<file path="src/rtl/core_bus_arbiter.sv">
// core_bus_arbiter: shares one memory-bus port between the IFU and the LSU.
// Requests are forwarded combinationally. The grant is locked while the bus
// stalls. The LSU has priority, and a starvation timer bounds how long the IFU
// can wait. A small in-order owner FIFO steers each read response back to the
// unit that issued the read.
//
// state        | meaning
// -------------+-----------------------------------------------------------
// ST_FREE      | no lock, grant decided by priority/starvation each cycle
// ST_HOLD_IFU  | IFU request stalled on the bus, grant pinned to IFU
// ST_HOLD_LSU  | LSU request stalled on the bus, grant pinned to LSU
module core_bus_arbiter #(
    parameter int OUTST_DEPTH  = 4,
    parameter int STARVE_LIMIT = 4
) (
    input  logic        clk,
    input  logic        rst,
    input  logic        ifu_req_vld,
    output logic        ifu_req_rdy,
    input  logic [31:0] ifu_req_addr,
    output logic        ifu_resp_vld,
    input  logic        ifu_resp_rdy,
    output logic [31:0] ifu_resp_rdata,
    input  logic        lsu_req_vld,
    output logic        lsu_req_rdy,
    input  logic        lsu_req_wen,
    input  logic [2:0]  lsu_req_rwtyp,
    input  logic [31:0] lsu_req_addr,
    input  logic [31:0] lsu_req_wdata,
    output logic        lsu_resp_vld,
    input  logic        lsu_resp_rdy,
    output logic [31:0] lsu_resp_rdata,
    output logic        bus_req_vld,
    input  logic        bus_req_rdy,
    output logic        bus_req_wen,
    output logic [2:0]  bus_req_rwtyp,
    output logic [31:0] bus_req_addr,
    output logic [31:0] bus_req_wdata,
    input  logic        bus_resp_vld,
    output logic        bus_resp_rdy,
    input  logic [31:0] bus_resp_rdata
);

    localparam int PW = $clog2(OUTST_DEPTH);
    localparam int CW = $clog2(OUTST_DEPTH + 1);
    localparam int SW = $clog2(STARVE_LIMIT + 1);

    typedef enum logic [1:0] {
        ST_FREE     = 2'd0,
        ST_HOLD_IFU = 2'd1,
        ST_HOLD_LSU = 2'd2
    } state_t;

    state_t state, state_nxt;

    logic [OUTST_DEPTH-1:0] owner_q;
    logic [PW-1:0]          wr_ptr, rd_ptr;
    logic [CW-1:0]          count;
    logic [SW-1:0]          starve_left;

    logic fifo_full, fifo_empty, head_lsu, ifu_elig, lsu_elig, starved;
    logic grant_any, grant_lsu;
    logic ifu_xfer, lsu_xfer, push, pop;

    function automatic logic [PW-1:0] ptr_inc(input logic [PW-1:0] p);
        return (p == PW'(OUTST_DEPTH - 1)) ? '0 : p + PW'(1);
    endfunction

    assign fifo_full  = (count == CW'(OUTST_DEPTH));
    assign fifo_empty = (count == '0);
    assign head_lsu   = owner_q[rd_ptr];
    // The starvation timer counts down from STARVE_LIMIT; zero means the IFU has waited long enough.
    assign starved    = (starve_left == '0);

    // Reads need a free owner slot; stores are posted and never wait on the FIFO.
    assign ifu_elig = ifu_req_vld && !fifo_full;
    assign lsu_elig = lsu_req_vld && (lsu_req_wen || !fifo_full);

    // Grant selection, request mux, and lock decision.
    always_comb begin
        state_nxt     = ST_FREE;
        grant_any     = 1'b0;
        grant_lsu     = 1'b0;
        bus_req_vld   = 1'b0;
        bus_req_wen   = 1'b0;
        bus_req_rwtyp = 3'b000;
        bus_req_addr  = 32'h0;
        bus_req_wdata = 32'h0;
        ifu_req_rdy   = 1'b0;
        lsu_req_rdy   = 1'b0;

        case (state)
            ST_HOLD_IFU: grant_any = 1'b1;
            ST_HOLD_LSU: begin
                grant_any = 1'b1;
                grant_lsu = 1'b1;
            end
            default: begin
                if (lsu_elig && !(starved && ifu_elig)) begin
                    grant_any = 1'b1;
                    grant_lsu = 1'b1;
                end else if (ifu_elig) begin
                    grant_any = 1'b1;
                end
            end
        endcase

        if (grant_any) begin
            if (grant_lsu) begin
                bus_req_vld   = lsu_req_vld;
                bus_req_wen   = lsu_req_wen;
                bus_req_rwtyp = lsu_req_rwtyp;
                bus_req_addr  = lsu_req_addr;
                bus_req_wdata = lsu_req_wdata;
                lsu_req_rdy   = bus_req_rdy;
            end else begin
                bus_req_vld   = ifu_req_vld;
                bus_req_rwtyp = 3'b010;
                bus_req_addr  = ifu_req_addr;
                ifu_req_rdy   = bus_req_rdy;
            end
        end

        if (bus_req_vld && !bus_req_rdy)
            state_nxt = grant_lsu ? ST_HOLD_LSU : ST_HOLD_IFU;
    end

    assign ifu_xfer = ifu_req_vld && ifu_req_rdy;
    assign lsu_xfer = lsu_req_vld && lsu_req_rdy;
    assign push     = (ifu_xfer || (lsu_xfer && !lsu_req_wen)) && !fifo_full;
    assign pop      = bus_resp_vld && bus_resp_rdy;

    // Responses follow the FIFO head. A response arriving while the FIFO is empty is stalled.
    assign bus_resp_rdy   = !fifo_empty && (head_lsu ? lsu_resp_rdy : ifu_resp_rdy);
    assign ifu_resp_vld   = !fifo_empty && !head_lsu && bus_resp_vld;
    assign lsu_resp_vld   = !fifo_empty &&  head_lsu && bus_resp_vld;
    assign ifu_resp_rdata = (!fifo_empty && !head_lsu) ? bus_resp_rdata : 32'h0;
    assign lsu_resp_rdata = (!fifo_empty &&  head_lsu) ? bus_resp_rdata : 32'h0;

    // Grant lock register.
    always_ff @(posedge clk) begin
        if (rst) state <= ST_FREE;
        else     state <= state_nxt;
    end

    // Starvation timer: reload when the IFU is idle or served; tick on each LSU win over a waiting IFU.
    always_ff @(posedge clk) begin
        if (rst)
            starve_left <= SW'(STARVE_LIMIT);
        else if (!ifu_req_vld || ifu_xfer)
            starve_left <= SW'(STARVE_LIMIT);
        else if (lsu_xfer && !starved)
            starve_left <= starve_left - SW'(1);
    end

    // Owner FIFO: one source bit per accepted read, popped on each accepted response.
    always_ff @(posedge clk) begin
        if (rst) begin
            owner_q <= '0;
            wr_ptr  <= '0;
            rd_ptr  <= '0;
            count   <= '0;
        end else begin
            if (push) begin
                owner_q[wr_ptr] <= lsu_xfer;
                wr_ptr          <= ptr_inc(wr_ptr);
            end
            if (pop)
                rd_ptr <= ptr_inc(rd_ptr);
            case ({push, pop})
                2'b10:   count <= count + CW'(1);
                2'b01:   count <= count - CW'(1);
                default: count <= count;
            endcase
        end
    end

endmodule

</file>
<file path="config.mk">
export PLATFORM = ihp-sg13g2
export DESIGN_NAME = core_bus_arbiter
export DESIGN_NICKNAME = d
export VERILOG_FILES = /design/src/rtl/core_bus_arbiter.sv
export SDC_FILE = /design/constraint.sdc
export NUM_CORES = 1
export LEC_CHECK = 0
export BUFFER_PORTS_ARGS = -buffer_cell sg13g2_buf_2
export CAP_MARGIN = 10
export CELL_PAD_IN_SITES_DETAIL_PLACEMENT = 0
export CELL_PAD_IN_SITES_GLOBAL_PLACEMENT = 2
export CORE_MARGIN = 20
export CORE_UTILIZATION = 17
export CTS_CLUSTER_SIZE = 7
export DETAILED_ROUTE_END_ITERATION = 8
export PLACE_DENSITY = 0.88
export SYNTH_ARGS = -nofsm -noshare
export SYNTH_HDL_FRONTEND = slang
export SYNTH_SLANG_ARGS = --single-unit
</file>
<file path="constraint.sdc">
create_clock -name clk -period 1.79 [get_ports clk]
set_input_delay 0.0895 -clock clk [delete_from_list [all_inputs] [get_ports clk]]
set_output_delay 0.0895 -clock clk [all_outputs]
set_load 0.005 [all_outputs]
</file>
==> flow_summary.toml, run 1 <==
[outcome]
status = "finished, final reports clean"

[power_and_ir_drop]
total_leakage_power_nw = 954
p_per_area_nw_per_um2 = 219
finalPower_mw = 1.44
ir_drop_mv = 3.13

[sta]
drv_fanout = 0
relSlewSlack = 0.865
worstMarginPinSlew_ns = 0.339
maxSlewViolCount = 0
rsz0062_at_grt = "false"
hold_violations = 0
final.setup_skew_ns = 0.00162
period_minus_slack_ns = 1.64
whs_ns = 0.112
setup_tns_ns = 0
fmax_ghz = 0.610
period_share = 0.916
setup_viol = 0

[final_layout]
fill_cells = 1474
final_layout_size_suffix_gt1_frac = 0.458
layout_common_cells = "284 x buf_2, 105 x and2_1, 72 x nand2_1"
multi_input_comb_area_um2 = 2710
register_area_um2 = 784
layout.cells.non_filler = 651
final_core_util = 0.310
nets = 793
antenna_cells = 0
final_common_cell = "buf_2"
syn_to_final_growth_pct = 75.8

[clock_network]
clkSlewWorstSetupHoldPaths_ns = 0.02
clock_latency_ns = 0.14
cts-buffers-inserted = 5
cts_tree = "done"
clock-sinks = 16
root_buffer = "buf_8"
htree_levels = 2
clock_path_buffers = 2

[run]
cap_violations = 0

[detailed_routing]
metal3_wirelength_mm = 9.25
vias_per_cell = 4.78
drtPass1Iterations = 4
drt-initial-drc-count = 102
drt_wl_total_mm = 17.1
drcViolationCount = 0
num_vias = 3111
drt-metal2-wl_mm = 7.53
post_drt_wl_per_cell_um = 26.2
ant_nets = 0
wl_metal4_um = 289

[critical_path]
cp.required_ns = 1.70
worst_path_max_delay_cell = "dfrbpq_1"
worstPathMaxFanout = 8
path_common_cell = "buf_2"
reg2reg_to = "owner_q[2]"
reg2reg_from = "count[0]"
crit_arrival_ns = 1.55
end_kind = "output pin"
worst_setup_path_start_kind = "flip-flop"
reg2reg_depth = 7
max_stage_delay_ns = 0.23
crit_family = "compound AO/OA/AOI/OAI gates"
cp_num_buf_inv = 3
r2r_slack_ns = 0.34
crit_type = "reg2out"
crit_chain = "or2_1, o21ai_1, a21oi_2, a21oi_2, or2_2, buf_2, buf_2, nand2_1, a21oi_1, buf_2"

[floorplanning]
die_w_um = 188
rows = 38
die-area_um2 = 35500
core_area_um2 = 21200
ioPinCount = 278
die_h_um = 188
initial_core_util = 0.176
nWellTaps = 0

[min_path]
whs_endpoint = "owner_q[1]"
worstHoldStart = "rst"
hp-class = "in2reg"
whs_path_depth = 2

[global_routing]
grtUsageTotal = 0.0615
antenna_found_initial = 0
grt_pass1_wl_mm = 24.4
grt_max_degree = 9
grt.overflow.total = 0
grt_pass1_vias = 3156

[synth]
synthDistinctLibCells = 30
synthDominantCellAreaShare = 0.254
synth_seq_cells = 16
yosysSeqAreaShare = 0.209
yosys-top-cells-area = "and2_1 25%, dfrbpq_1 21%, nand2_1 14%"
synth_ff_type = "dfrbpq_1"
synth_area_um2 = 3750
synth.avg_cell_area_um2 = 11.0
yosysTopAreaCell = "and2_1"
ys_warn_count = 1
synthCells = 342

[placement]
gp_congestion = 0.667
hpwl_mm = 15.4
numPortBuffers = 277
dp.cells = 644
==> cells by family (layout without fill, tap and decap cells) <==
logic type | count (synthesis) | count (layout) | share of synthesized area
simple gates | 228 | 228 | 0.523
compound gates | 49 | 49 | 0.121
buf+inv | 32 | 326 | 0.0697
flops | 16 | 16 | 0.209
xor+xnor | 8 | 8 | 0.0310
mux | 8 | 8 | 0.0446
other cells | 1 | 16 | 0.00194
==> synth_stat cells, types with 4 or more instances <==
cell	count
buf_1	14
mux2_1	6
buf_2	7
dfrbpq_1	16
nand3b_1	4
xnor2_1	7
nor2_1	12
nand2b_1	4
nand2_1	72
a21oi_1	43
nand3_1	7
inv_1	7
or2_1	6
buf_4	4
and2_1	105
nor2b_1	5
nor3_1	6
o21ai_1	4
==> per-stage QoR <==
stage | instance area, um2 | worst slack [ns]
after CTS | 6560 | 0.00555
final | 6590 | 0.149
after global placement | 6440 | 0.260
after global routing | 6590 | 0.00885
after floorplan | 3860 | 0.523
after detailed placement | 6440 | 0.184
==> area by class of cell <==
cell class	instances	share of cell area
timing repair buffer	314	0.429
tie	16	0.0176
sequential	16	0.119
inverter	7	0.00578
clock buffer	5	0.0179
multi-input combinational	293	0.411
==> report_power, final <==
group / switching [mW] / internal (mW)
Sequential: 0.0116 / 0.502
Clock: 0.100 / 0.205
Combinational: 0.287 / 0.335
==> flip-flops by register name (all words and copies together) (netlist names) <==
name         cells
wr_ptr           2
state            2
rd_ptr           2
starve_left      3
owner_q          4
count            3
==> repair_timing <==
| action | CTS | global route |
|---|---|---|
| hold buffers | 0 | 0 |
| setup endpoints to repair | 0 | 43 |
| setup buffers | 0 | 2 |
| gates resized for setup | 0 | 5 |
==> layer usage <==
metal | vias up | track usage | part of all wire
Metal5 | - | 0 | 0
Metal4 | 0 | 0 | 0.017
Metal3 | 35 | 0.114 | 0.54
Metal2 | 1374 | 0.134 | 0.44
Metal1 | 1702 | - | -
==> worst max path at each step <==
stage / slack (ns) / start / endpoint / cells past startpoint
after floorplan: 0.52 / count[0] / owner_q[3] / 7
after global placement: 0.26 / count[0] / bus_req_addr[22] / 10
after detailed placement: 0.18 / count[0] / bus_req_addr[27] / 10
after CTS: 0.006 / count[0] / bus_req_addr[27] / 10
after global routing: 0.009 / count[0] / bus_req_vld / 10
final: 0.15 / count[0] / bus_req_addr[9] / 10
Note: power is estimated with default switching activity, not from simulation.
==> inputs of run 2 (changes only) <==
==> config.mk (replaced) <==
export PLATFORM = ihp-sg13g2
export DESIGN_NAME = core_bus_arbiter
export DESIGN_NICKNAME = d
export VERILOG_FILES = /design/src/rtl/core_bus_arbiter.sv
export SDC_FILE = /design/constraint.sdc
export NUM_CORES = 1
export LEC_CHECK = 0
export CAP_MARGIN = 10
export CELL_PAD_IN_SITES_DETAIL_PLACEMENT = 0
export CELL_PAD_IN_SITES_GLOBAL_PLACEMENT = 2
export CORE_UTILIZATION = 30
export CTS_CLUSTER_SIZE = 7
export DETAILED_ROUTE_END_ITERATION = 8
export DONT_BUFFER_PORTS = 1
export PLACE_DENSITY = 0.87
export SKIP_CTS_REPAIR_TIMING = 1
export SYNTH_ARGS = -nofsm -noshare
export SYNTH_HDL_FRONTEND = slang
export SYNTH_SLANG_ARGS = --single-unit
==> run 2 against run 1 <==
  * Utilization rose by 1.9 points
  * Non-clock buffer count fell by 280
  * Clock power fell by 40%
  * First-iteration DRC count fell by 6.9%
  * Register-to-register slack got worse by 0.04 ns
  * Worst hold slack got worse by 0.060 ns
  * Design area fell by 39%
  * Routed wire length fell by 27%
==> flow_summary.toml, run 2 (synthesis gave the netlist of run 1 again) <==
[sta]
fin_ws_ns = 0.149
setup_tns_ns = 0
drv_fanout = 0
setup_viol = 0
relSlewSlack = 0.875
final.setup_skew_ns = 0.00151
period_minus_slack_ns = 1.64
worstMarginPinSlew_ns = 0.313
fmax_ghz = 0.609
period_share = 0.917
whs_ns = 0.0517
hold_violations = 0
maxSlewViolCount = 0

[clock_network]
clock_path_buffers = 2
clkSlewWorstSetupHoldPaths_ns = 0.04
root_buffer = "buf_4"
cts_tree = "done"
cts-buffers-inserted = 5
clock-sinks = 16
clock_latency_ns = 0.18
htree_levels = 2

[final_layout]
final_common_cell = "and2_1"
regMostFlops = "owner_q"
finalInstanceArea_um2 = 4020
layout.cells.non_filler = 371
syn_to_final_growth_pct = 7.26
final_layout_size_suffix_gt1_frac = 0.0566
final_core_util = 0.329
antenna_cells = 0
layout_common_cells = "105 x and2_1, 72 x nand2_1, 42 x a21oi_1"
largest_register_ffs = 4
nets = 513
reg.largest.list = "owner_q x4, count x3, starve_left x3"
fill_cells = 843

[min_path]
hp-class = "in2reg"

[critical_path]
crit_arrival_ns = 1.55
cp.required_ns = 1.70
worst_setup_path_start_kind = "flip-flop"
worstPathMaxFanout = 8
crit_type = "reg2out"
end_kind = "output pin"

[floorplanning]
rows = 29
initial_core_util = 0.307
die-area_um2 = 21500
ioPinCount = 278
core_area_um2 = 12200
die_h_um = 147
die_w_um = 147
nWellTaps = 0

[run]
cap_violations = 0

[detailed_routing]
post_drt_wl_per_cell_um = 33.6
drtPass1Iterations = 4
ant_nets = 0
num_vias = 2216
drt-initial-drc-count = 95
drcViolationCount = 0
drt_wl_total_mm = 12.5
vias_per_cell = 5.97

[global_routing]
grt_max_degree = 13
grtUsageTotal = 0.0704
grt_pass1_vias = 2146
grt_pass1_wl_mm = 17.0
grt.overflow.total = 0
antenna_found_initial = 0

[power_and_ir_drop]
p_per_area_nw_per_um2 = 259
finalPower_mw = 1.04
ir_drop_mv = 1.46
total_leakage_power_nw = 521

[placement]
hpwl_mm = 11.0
dpl_cell_area_um2 = 3860
place_ws_ns = 0.222
numPortBuffers = 0
gp_congestion = 0.641
dp.cells = 361

[outcome]
status = "finished, final reports clean"
run 2: changes by cell type in the layout (fill, tap and decap cells not counted):
cell | before | now
buf_1 | 28 | 22
nor2_1 | 11 | 12
dfrbpq_2 | 0 | 1
nor2_2 | 2 | 1
dfrbpq_1 | 16 | 15
buf_4 | 0 | 5
buf_2 | 284 | 8
buf_8 | 7 | 1
dlygate4sd3_1 | 0 | 3
run 2: area by class of cell:
cell class              count  area, um2  share of cell area
inverters                   7       38.1             0.00948
flip-flops and latches     16        786               0.195
clock buffers               5       72.6              0.0181
tie cells                  16        116              0.0289
multi-input cells         293       2700               0.672
repair buffers             34        305              0.0758
run 2: final timing paths:
kind / endpoint / cells after the start / slack (ns) / startpoint
worst max-delay path: bus_req_addr[5] / 9 / 0.15 / count[1]
worst min-delay path: state[1] / 2 / 0.05 / rst
worst max register to register: owner_q[3] / 8 / 0.30 / count[1]
worst min register to register: starve_left[1] / 2 / 0.32 / starve_left[2]
run 2: critical path, cell delays in order (launching register included):
cell	delay (ns)
dfrbpq_1	0.24
or2_1	0.13
o21ai_1	0.12
a21oi_2	0.13
a21oi_2	0.11
nor2_2	0.12
buf_1	0.17
buf_2	0.16
nand2_1	0.07
a21oi_1	0.12
run 2: power breakdown:
part | internal [mW] | switching [mW]
clock network | 0.102 | 0.0801
registers | 0.501 | 0.0112
logic | 0.142 | 0.205
total | 0.745 | 0.296
run 2: routing by layer:
layer	global-route usage	up-vias	wire, um
Metal1	-	1140	-
Metal2	0.152	1052	5810
Metal3	0.132	24	6570
Metal4	0	0	76
Metal5	0	-	0
==> inputs of run 3 (changes only) <==
--- a/config.mk
+++ b/config.mk
@@ -8,6 +8,7 @@
 export CAP_MARGIN = 10
 export CELL_PAD_IN_SITES_DETAIL_PLACEMENT = 0
 export CELL_PAD_IN_SITES_GLOBAL_PLACEMENT = 2
+export CORE_MARGIN = 35
 export CORE_UTILIZATION = 30
 export CTS_CLUSTER_SIZE = 7
 export DETAILED_ROUTE_END_ITERATION = 8
==> run 3 against run 2 <==
  * Cell count rose by 0.54%
  * Via count up 5.2%
  * Die area up 53%
  * Clock power grew 4%
  * Sequential share of layout area fell by 0.069 points
  * Routed wire length is 46% higher
  * Power increased by 4.1%
  * Critical path depth grew 1
  * Combinational power is 9.8% higher
==> flow_summary.toml, run 3 (synthesis gave the netlist of run 1 again) <==
[outcome]
status = "finished, final reports clean"

[final_layout]
largest_register_ffs = 4
layout_common_cells = "105 x and2_1, 72 x nand2_1, 43 x a21oi_1"
final_layout_size_suffix_gt1_frac = 0.0536
final_common_cell = "and2_1"
reg.largest.list = "owner_q x4, count x3, starve_left x3"
nets = 515
regMostFlops = "owner_q"
layout.cells.non_filler = 373
finalInstanceArea_um2 = 4040
syn_to_final_growth_pct = 7.89
fill_cells = 805
antenna_cells = 0
final_core_util = 0.343

[power_and_ir_drop]
ir_drop_mv = 6.23
finalPower_mw = 1.08
clock_power_share = 0.176
power_frac_comb = 0.351
p_per_area_nw_per_um2 = 268
switchingPower_uw = 335
switching_share = 0.309
total_leakage_power_nw = 496
p_int_uw = 749
power.share.sequential = 0.473

[clock_network]
clock_latency_ns = 0.19
root_buffer = "buf_4"
clock_path_buffers = 2
cts-buffers-inserted = 5
clkSlewWorstSetupHoldPaths_ns = 0.04
cts_tree = "done"
clock-sinks = 16
htree_levels = 2

[detailed_routing]
vias_per_cell = 6.25
post_drt_wl_per_cell_um = 48.6
drcViolationCount = 0
ant_nets = 0
drtPass1Iterations = 7
drt_wl_total_mm = 18.1
drt-initial-drc-count = 116
num_vias = 2332

[placement]
dp.cells = 364
gp_congestion = 0.708
numPortBuffers = 0
dpl_cell_area_um2 = 3900
hpwl_mm = 16.6
place_ws_ns = 0.178

[floorplanning]
rows = 28
core_area_um2 = 11800
die_h_um = 182
initial_core_util = 0.318
die-area_um2 = 33000
ioPinCount = 278
die_w_um = 182
nWellTaps = 0

[global_routing]
grtUsageTotal = 0.0678
grt.overflow.total = 0
grt_max_degree = 13
antenna_found_initial = 0
grt_pass1_wl_mm = 23.0
grt_pass1_vias = 2258

[min_path]
whs_path_depth = 2
hp-class = "in2reg"
whs_endpoint = "state[0]"
worstHoldStart = "rst"

[sta]
fin_ws_ns = 0.114
maxSlewViolCount = 0
setup_tns_ns = 0
relSlewSlack = 0.853
fmax_ghz = 0.597
setup_viol = 0
drv_fanout = 0
final.setup_skew_ns = 0.00809
period_share = 0.936
whs_ns = 0.0498
hold_violations = 0
worstMarginPinSlew_ns = 0.368
period_minus_slack_ns = 1.68
rsz0062_at_grt = "true"

[critical_path]
reg2reg_depth = 7
end_kind = "output pin"
crit_type = "reg2out"
r2r_slack_ns = 0.30
reg2reg_to = "count[2]"
reg2reg_from = "rd_ptr[1]"
crit_arrival_ns = 1.59
cp.required_ns = 1.70
worst_setup_path_start_kind = "flip-flop"
worstPathMaxFanout = 8

[run]
cap_violations = 0
==> run 3: power by group through the flow <==
stage          Sequential (mW)  Combinational, mW  Clock, mW
2_1_floorplan            0.514              0.266          0
3_3_place_gp             0.516              0.374          0
3_5_place_dp             0.517              0.374          0
4_1_cts                  0.511              0.376      0.194
5_1_grt                  0.514              0.420      0.208
6_report                 0.513              0.380      0.190
==> run 3: area by class of cell <==
type / count / area [um2] / share of cell area
clock buffers: 5 / 72.6 / 0.0180
inverters: 7 / 38.1 / 0.00943
multi-input cells: 293 / 2690 / 0.667
flip-flops and latches: 16 / 787 / 0.195
tie cells: 16 / 116 / 0.0287
repair buffers: 36 / 334 / 0.0826
==> run 3: layer usage <==
metal	GRT usage	routed length, um	vias up
Metal1	-	-	1154
Metal2	0.154	9290	1126
Metal3	0.119	8610	44
Metal4	0.00183	229	8
Metal5	0	12	-
==> run 3: critical path: stages, from the launching register on <==
cell and delay (ns):
dfrbpq_2 0.22, nor2_1 0.13, a21oi_1 0.11, a21oi_2 0.13
a21oi_1 0.14, nor2_2 0.14, buf_8 0.11, buf_8 0.07
buf_2 0.10, buf_2 0.12, and2_1 0.13
==> run 3: how the worst max path moves through the flow <==
stage,startpoint,end,slack (ns),depth (start not counted)
after floorplan,count[0],owner_q[3],0.52,7
after detailed placement,count[0],bus_req_vld,0.18,9
after CTS,count[0],bus_req_vld,-0.03,9
final,count[0],bus_req_wdata[14],0.11,10
after global routing,count[0],bus_req_addr[22],-0.002,9
after global placement,count[0],bus_req_addr[18],0.27,9
